===== src/rtl/next_state_pkg.sv =====
// Shared types and the next-state function for the next_state_logic slice.
//   ev_op_e     : event opcodes carried on ev_op
//   ns_fsm_e    : handshake sequencing states
//   ns_result_t : {err, next} returned by ns_compute
package next_state_pkg;

    typedef enum logic [1:0] {
        EV_HOLD    = 2'd0,
        EV_ADVANCE = 2'd1,
        EV_JUMP    = 2'd2,
        EV_CLEAR   = 2'd3
    } ev_op_e;

    typedef enum logic [2:0] {
        WAIT_ST,
        WAIT_EV,
        COMPUTE,
        SEND,
        RECOVER
    } ns_fsm_e;

    typedef struct packed {
        logic        err;
        logic [31:0] next;
    } ns_result_t;

    // Values are carried at 32 bits so the function is independent of WIDTH.
    // Out-of-range state or jump target is clamped to num_states-1 and flagged.
    function automatic ns_result_t ns_compute(input logic [31:0] state,
                                              input ev_op_e      op,
                                              input logic [31:0] target,
                                              input int unsigned num_states);
        ns_result_t  r;
        logic [31:0] s;
        r.err = 1'b0;
        s     = state;
        if (state >= num_states) begin
            s     = num_states - 1;
            r.err = 1'b1;
        end
        case (op)
            EV_HOLD:    r.next = s;
            EV_ADVANCE: r.next = (s == num_states - 1) ? '0 : s + 32'd1;
            EV_JUMP: begin
                if (target >= num_states) begin
                    r.next = num_states - 1;
                    r.err  = 1'b1;
                end else begin
                    r.next = target;
                end
            end
            default:    r.next = '0;
        endcase
        return r;
    endfunction

endpackage


===== src/rtl/next_state_logic_ns_latency_cnt.sv =====
// Loadable down-counter with zero flag, used to pad forward and backward
// latency of the next-state handshake loop.
//   load/load_val : synchronous load (takes priority over dec)
//   dec           : decrement, saturating at zero
//   zero          : counter value is zero
module ns_latency_cnt #(
    parameter int unsigned W = 3
) (
    input  logic         clk,
    input  logic         rst_n,
    input  logic         load,
    input  logic [W-1:0] load_val,
    input  logic         dec,
    output logic         zero
);

    logic [W-1:0] cnt_q, cnt_d;

    always_comb begin
        cnt_d = cnt_q;
        if (load) begin
            cnt_d = load_val;
        end else if (dec && (cnt_q != '0)) begin
            cnt_d = cnt_q - W'(1);
        end
    end

    always_ff @(posedge clk or negedge rst_n) begin
        if (!rst_n) begin
            cnt_q <= '0;
        end else begin
            cnt_q <= cnt_d;
        end
    end

    assign zero = (cnt_q == '0);

endmodule


===== src/rtl/next_state_logic.sv =====
// Next-state generator: collects a current-state token, then an event token,
// computes the next state, and returns it on the ns channel with FL/BL
// latency padding.
//   st_*     : current-state token in (valid/ready/data)
//   ev_*     : event token in (valid/ready/op/target)
//   ns_*     : next-state token out (valid/ready/data)
//   busy     : FSM is not in WAIT_ST
//   xfer_cnt : completed ns transfers (wrapping)
//   err      : sticky illegal state/target flag, cleared only by reset
module next_state_logic
    import next_state_pkg::*;
#(
    parameter int unsigned WIDTH      = 3,
    parameter int unsigned NUM_STATES = 8,
    parameter int unsigned FL         = 2,
    parameter int unsigned BL         = 8,
    parameter int unsigned CNT_W      = 16
) (
    input  logic             clk,
    input  logic             rst_n,
    input  logic             st_valid,
    output logic             st_ready,
    input  logic [WIDTH-1:0] st_data,
    input  logic             ev_valid,
    output logic             ev_ready,
    input  logic [1:0]       ev_op,
    input  logic [WIDTH-1:0] ev_target,
    output logic             ns_valid,
    input  logic             ns_ready,
    output logic [WIDTH-1:0] ns_data,
    output logic             busy,
    output logic [CNT_W-1:0] xfer_cnt,
    output logic             err
);

    // Counter holds at most max(FL,BL)-1, since the transition edge itself
    // supplies the final cycle of each wait.
    localparam int unsigned LAT_MAX = (FL > BL) ? FL : BL;
    localparam int unsigned LAT_W   = (LAT_MAX < 2) ? 1 : $clog2(LAT_MAX);
    localparam logic [LAT_W-1:0] FL_LOAD = LAT_W'(FL - 1);
    localparam logic [LAT_W-1:0] BL_LOAD = LAT_W'((BL > 0) ? BL - 1 : 0);

    ns_fsm_e          state_q, state_d;
    logic [WIDTH-1:0] st_q, st_d;
    logic [WIDTH-1:0] ns_data_q, ns_data_d;
    logic [CNT_W-1:0] xfer_cnt_q, xfer_cnt_d;
    logic             err_q, err_d;
    logic             st_ready_q, st_ready_d;
    logic             ev_ready_q, ev_ready_d;
    logic             ns_valid_q, ns_valid_d;
    logic             busy_q, busy_d;

    logic             lat_load, lat_dec, lat_zero;
    logic [LAT_W-1:0] lat_val;
    ns_result_t       calc;

    ns_latency_cnt #(.W(LAT_W)) u_lat (
        .clk      (clk),
        .rst_n    (rst_n),
        .load     (lat_load),
        .load_val (lat_val),
        .dec      (lat_dec),
        .zero     (lat_zero)
    );

    always_comb begin
        calc       = ns_compute(32'(st_q), ev_op_e'(ev_op), 32'(ev_target), NUM_STATES);
        state_d    = state_q;
        st_d       = st_q;
        ns_data_d  = ns_data_q;
        xfer_cnt_d = xfer_cnt_q;
        err_d      = err_q;
        lat_load   = 1'b0;
        lat_val    = FL_LOAD;
        lat_dec    = 1'b0;
        case (state_q)
            WAIT_ST: begin
                if (st_valid) begin
                    st_d    = st_data;
                    state_d = WAIT_EV;
                end
            end
            WAIT_EV: begin
                if (ev_valid) begin
                    ns_data_d = WIDTH'(calc.next);
                    err_d     = err_q | calc.err;
                    lat_load  = 1'b1;
                    lat_val   = FL_LOAD;
                    state_d   = COMPUTE;
                end
            end
            COMPUTE: begin
                lat_dec = 1'b1;
                if (lat_zero) state_d = SEND;
            end
            SEND: begin
                if (ns_ready) begin
                    xfer_cnt_d = xfer_cnt_q + CNT_W'(1);
                    if (BL == 0) begin
                        state_d = WAIT_ST;
                    end else begin
                        lat_load = 1'b1;
                        lat_val  = BL_LOAD;
                        state_d  = RECOVER;
                    end
                end
            end
            RECOVER: begin
                lat_dec = 1'b1;
                if (lat_zero) state_d = WAIT_ST;
            end
            default: state_d = WAIT_ST;
        endcase
        // Handshake outputs are registered from the next state so they
        // change on the same edge as the FSM.
        st_ready_d = (state_d == WAIT_ST);
        ev_ready_d = (state_d == WAIT_EV);
        ns_valid_d = (state_d == SEND);
        busy_d     = (state_d != WAIT_ST);
    end

    always_ff @(posedge clk or negedge rst_n) begin
        if (!rst_n) begin
            state_q    <= WAIT_ST;
            st_q       <= '0;
            ns_data_q  <= '0;
            xfer_cnt_q <= '0;
            err_q      <= 1'b0;
            st_ready_q <= 1'b1;
            ev_ready_q <= 1'b0;
            ns_valid_q <= 1'b0;
            busy_q     <= 1'b0;
        end else begin
            state_q    <= state_d;
            st_q       <= st_d;
            ns_data_q  <= ns_data_d;
            xfer_cnt_q <= xfer_cnt_d;
            err_q      <= err_d;
            st_ready_q <= st_ready_d;
            ev_ready_q <= ev_ready_d;
            ns_valid_q <= ns_valid_d;
            busy_q     <= busy_d;
        end
    end

    assign st_ready = st_ready_q;
    assign ev_ready = ev_ready_q;
    assign ns_valid = ns_valid_q;
    assign ns_data  = ns_data_q;
    assign busy     = busy_q;
    assign xfer_cnt = xfer_cnt_q;
    assign err      = err_q;

endmodule

===== config.mk =====
export PLATFORM = asap7
export DESIGN_NAME = next_state_logic
export DESIGN_NICKNAME = d
export VERILOG_FILES = /design/src/rtl/next_state_pkg.sv /design/src/rtl/next_state_logic_ns_latency_cnt.sv /design/src/rtl/next_state_logic.sv
export SDC_FILE = /design/constraint.sdc
export NUM_CORES = 1
export LEC_CHECK = 0
export ABC_AREA = 0
export BUFFER_PORTS_ARGS = -buffer_cell BUFx2_ASAP7_75t_R
export CAP_MARGIN = 5
export CORE_MARGIN = 1.5
export CORE_UTILIZATION = 46
export CORNER = BC
export DETAILED_ROUTE_END_ITERATION = 8
export PLACE_DENSITY = 0.78
export SYNTH_ARGS = -nofsm -noshare
export SYNTH_HDL_FRONTEND = slang
export SYNTH_SLANG_ARGS = --single-unit
export TNS_END_PERCENT = 1

===== constraint.sdc =====
# times in ps, capacitances in fF
create_clock -name clk -period 430 [get_ports clk]
set_input_delay 43 -clock clk [delete_from_list [all_inputs] [get_ports clk]]
set_output_delay 43 -clock clk [all_outputs]
set_load 5 [all_outputs]

======== Word-level counts from Yosys, hierarchy flattened ========
Cells that the tools add are included.
storage, ports and cells
  bits in latches ......................... 0
  bits of input ports ..................... 13
  output and inout port bits .............. 24
  word-level logic and storage cells ...... 49
  memories kept ........................... 0
  bits in registers ....................... 32
  ROM bits ................................ 0
  RAM bits ................................ 0
cells by class
  divide/modulo/power cells ............... 0
  reduce and logical (&&, ||, !) cells .... 12
  multiply operators ...................... 0
  magnitude comparators ................... 0
  eq/ne operators ......................... 9
  $add $sub $neg .......................... 3
  bitwise operators ....................... 0
  shift operators ......................... 0
  multiplexer cells ....................... 16
operators with widths
  cell                     number
  $mux W3                  10
  $add A16 B1 Y16 const B  1
  $pmux W3 S5              1
  $eq A3 B2 Y1 const B     3
  $logic_not A3 Y1         3
  $pmux W3 S3              1
  $eq A3 B1 Y1 const B     2
  $eq A3 B3 Y1 const B     2
  $reduce_and A2 Y1        3
  $reduce_bool A3 Y1       2
  $add A3 B1 Y3 const B    1
  $mux W1                  3
  $sub A3 B1 Y3 const B    1
  $eq A2 B1 Y1 const B     1
  $eq A2 B2 Y1 const B     1
  $logic_not A2 Y1         1
  $pmux W1 S2              1
  $reduce_bool A2 Y1       1
  $reduce_or A2 Y1         1
  $logic_and A1 B1 Y1      1

======== Logic depth before layout (Yosys ltp) ========
  word-level depth ........................ 6
  depth in mapped cells ................... 6
  depth with buffers taken out ............ 4

======== Hierarchy ========
Synthesis repeated with hierarchy kept, for this count alone.
second synthesis, totals
  cells, all modules ...................... 169
  area total of the unflattened synthesis .. 25.034 um^2
modules (own cells, without submodules)
  module            area each (um^2)  seq. area each (um^2)  cells each  times used
  next_state_logic  22.497            10.993                 151         1
  ns_latency_cnt    2.537             1.137                  18          1

======== Worst setup path before layout ========
OpenSTA, ideal clock, no wires.
  path type ............................... flip-flop to flip-flop
  start point ............................. register xfer_cnt_q[0], in the netlist xfer_cnt[0]
  end point ............................... register xfer_cnt_q[13], in the netlist xfer_cnt[13]
  stages on the path, launching flop included .. 6
  period minus slack after synthesis ...... 190.2 ps
  arrival ................................. 174.6 ps
  path buffers ............................ 1
  slack ................................... 239.8 ps
  path through ............................ DFFASRHQNx1 > OR3x1 > OR5x1 > BUFx6f > OR5x1 > XNOR2x1
between the ends
  longest elaborated chain between the ends .. 1
RTL lines
  what                    line                     source
  start, declared         next_state_logic.sv:46   logic [CNT_W-1:0] xfer_cnt_q, xfer_cnt_d;
  start signal, assigned  next_state_logic.sv:137  xfer_cnt_q <= xfer_cnt_d;
  $add A16 B1 Y16         next_state_logic.sv:98   xfer_cnt_d = xfer_cnt_q + CNT_W'(1);
No other way between the ends.
A chain may end at the register's enable or synchronous reset.

======== Worst setup path in the final report ========
  start point ............................. register state_q[2]
  end point ............................... register xfer_cnt_q[5], in the netlist xfer_cnt[5]
between the ends
  longest elaborated chain between the ends .. 2
RTL lines
  what                                line                     source
  start, declared                     next_state_logic.sv:43   ns_fsm_e state_q, state_d;
  start signal, assigned              next_state_logic.sv:134  state_q <= state_d;
  $eq A3 B2 Y1                        next_state_logic.sv:76   case (state_q)
  $reduce_and A2 Y1 (no source line)  --
No other way between the ends.

==> impl_metrics.json <==
{
  "ys_seq_area_frac": 0.487,
  "ir_worst_vdd_v": 0.00343,
  "r2r_cells": 4,
  "ys_warn_count": 1,
  "hold_viol_final": 0,
  "setup_viol": 0,
  "wl_per_cell_um": 1.40,
  "netlist_area_um2": 24.9,
  "dieArea_um2": 107,
  "dp_cells": 281,
  "drcViolationCount": 0,
  "leakagePower_uw": 0.0143,
  "ant_nets": 0,
  "clk_latency_ps": 37,
  "critPathCaptureType": "flip-flop",
  "crit_type": "reg2reg",
  "cts_tree": "done",
  "drive_gt1_frac": 0.308,
  "antenna_cells": 0,
  "synth-seq-cells": 32,
  "cts_sinks": 32,
  "cts_setup_buffers": 0,
  "seq_power_share": 0.366,
  "crit_required_ps": 454,
  "max_slew.worst_pin.slew_ps": 113,
  "synth_cells": 170,
  "hold_path.class": "in2async",
  "synth-main-ff-cell": "DFFASRHQNx1",
  "grt_pass1_wl_um": 660,
  "wirelength_um": 405,
  "holdBufCountCts": 0,
  "fin_ws_ps": 212,
  "status": "completed",
  "slew_headroom": 0.645,
  "ff2ff_setup_slack_ps": 212,
  "r2r_end": "xfer_cnt[5]",
  "final.setup.tns_ps": 0,
  "pwr-share-clk": 0.166,
  "switchingPower_uw": 224,
  "globalplace.congestion": 0.521,
  "internal_power_uw": 349,
  "hpwl_um": 327,
  "grt_max_degree": 33,
  "drv_slew": 0,
  "syn_avg_cell_area_um2": 0.147,
  "vias": 1651,
  "die_w_um": 10.4,
  "finalPower_uw": 572,
  "track_usage": 0.0470,
  "cp-startpoint": "state_q[2]",
  "ys_types": 31,
  "final_nets": 249,
  "swShare": 0.391,
  "numPortBuffers": 35,
  "postSynth.asyncResetShare": 1.00,
  "max_freq_ghz": 4.59,
  "clk_pin_slew_ps": 22,
  "period_needed_ps": 218,
  "fillers": 283,
  "clockBufferDepth": 2,
  "final_common_cell": "BUFx2",
  "htreeDepth": 2,
  "rsz0062_at_grt": "false",
  "final_cells": 289,
  "grt-ovfl-total": 0,
  "drt_iter0_markers": 32,
  "rows": 26,
  "core_area_um2": 51.6,
  "numCtsBuffers": 5,
  "worstPathMaxFanout": 13,
  "rr_startpoint": "state_q[2]",
  "p_per_area_nw_per_um2": 18600,
  "fin_skew_ps": 3.19,
  "finalCritPeriodShare": 0.507,
  "area_delta_synth_final_pct": 23.3,
  "grt_pass1_vias": 1476,
  "cap_violations": 0,
  "final_cell_mix": "BUFx2, INVx1, DFFASRHQNx1, TIEHIx1, OR4x1",
  "num_io_pins": 37,
  "start_kind": "flip-flop",
  "cp.arrival_ps": 242,
  "preCtsSetupSlack_ps": 218,
  "initial_core_util": 0.483,
  "viasPerCell": 5.71,
  "combPwrFrac": 0.468,
  "cts_resized": 0,
  "dr.pass1.iters": 2,
  "die_height_um": 10.4,
  "clockRootBuffer": "BUFx2",
  "timing.critical_path.to": "xfer_cnt[5]"
}
through the flow:
| step | hold slack, ps | utilization | cell area, µm² |
|---|---|---|---|
| final | 15.3 | 0.596 | 30.7 |
| after global routing | 12.6 | 0.596 | 30.7 |
| after CTS | 14.8 | 0.596 | 30.7 |
| after detailed placement | 42.0 | 0.576 | 29.7 |
| after global placement | 41.9 | 0.576 | 29.7 |
| after floorplan | 17.2 | - | 26.3 |
power by group through the flow:
stage	Sequential, µW	Clock (µW)	Combinational, µW
2_1_floorplan	199	0	239
3_3_place_gp	212	0	269
3_5_place_dp	213	0	270
4_1_cts	209	96.6	271
5_1_grt	213	101	280
6_report	209	94.9	268
area by class of cell:
| class | instances | area (µm²) | share of cell area |
|---|---|---|---|
| flip-flops and latches | 32 | 12.1 | 0.395 |
| inverters | 38 | 1.68 | 0.0546 |
| clock buffers | 8 | 1.01 | 0.0327 |
| tie cells | 33 | 1.44 | 0.0470 |
| multi-input cells | 91 | 10.4 | 0.338 |
| well taps | 52 | 1.52 | 0.0494 |
| repair buffers | 35 | 2.55 | 0.0831 |
kinds of logic after synthesis:
family / after synthesis / share of synthesized area
other: 2 / 0.00351
flip-flops: 32 / 0.487
buffers and inverters: 45 / 0.0925
AO/OA/AOI/OAI: 26 / 0.125
AND/OR/NAND/NOR: 50 / 0.192
XOR/XNOR: 15 / 0.101
Yosys cell counts, drive strengths merged (5+ instances only):
cell type	n	area, µm²
INV	38	1.68
DFFASRHQN	32	12.1
XNOR2	14	2.35
OR3	10	0.919
OR4	10	1.02
AO21	9	0.787
BUF	7	0.627
NAND2	7	0.612
AND2	5	0.437
OA21	5	0.510
per-layer routing:
layer | vias to the layer above | wire length [µm] | GRT usage
M7 | - | 0 | 0
M6 | 0 | 0 | 0
M5 | 0 | 19 | 0.0187
M4 | 25 | 40 | 0.0244
M3 | 111 | 194 | 0.0900
M2 | 873 | 151 | 0.0976
M1 | 642 | - | -
state kept, by name (all words and copies together) (netlist names), 3 cells and up:
name         count
ns_data          3
st_q             3
state_q          3
u_lat.cnt_q      3
xfer_cnt        16
worst min path at each step:
stage / slack (ps) / from / depth (start not counted) / endpoint
CTS: 15 / st_data[1] / 2 / st_q[1]
global placement: 42 / xfer_cnt[15] / 2 / xfer_cnt[15]
finish: 15 / rst_n / 1 / xfer_cnt[5]
global route: 13 / st_data[2] / 2 / st_q[2]
detailed placement: 42 / xfer_cnt[15] / 2 / xfer_cnt[15]
floorplan: 17 / rst_n / 0 / st_ready
worst max-delay path, cell delays in order (launching register included):
cell	delay (ps)
DFFASRHQNx1	65
INVx2	13
OR5x1	61
OR3x4	42
XNOR2x2	21
(Power assumes the default switching activity.)
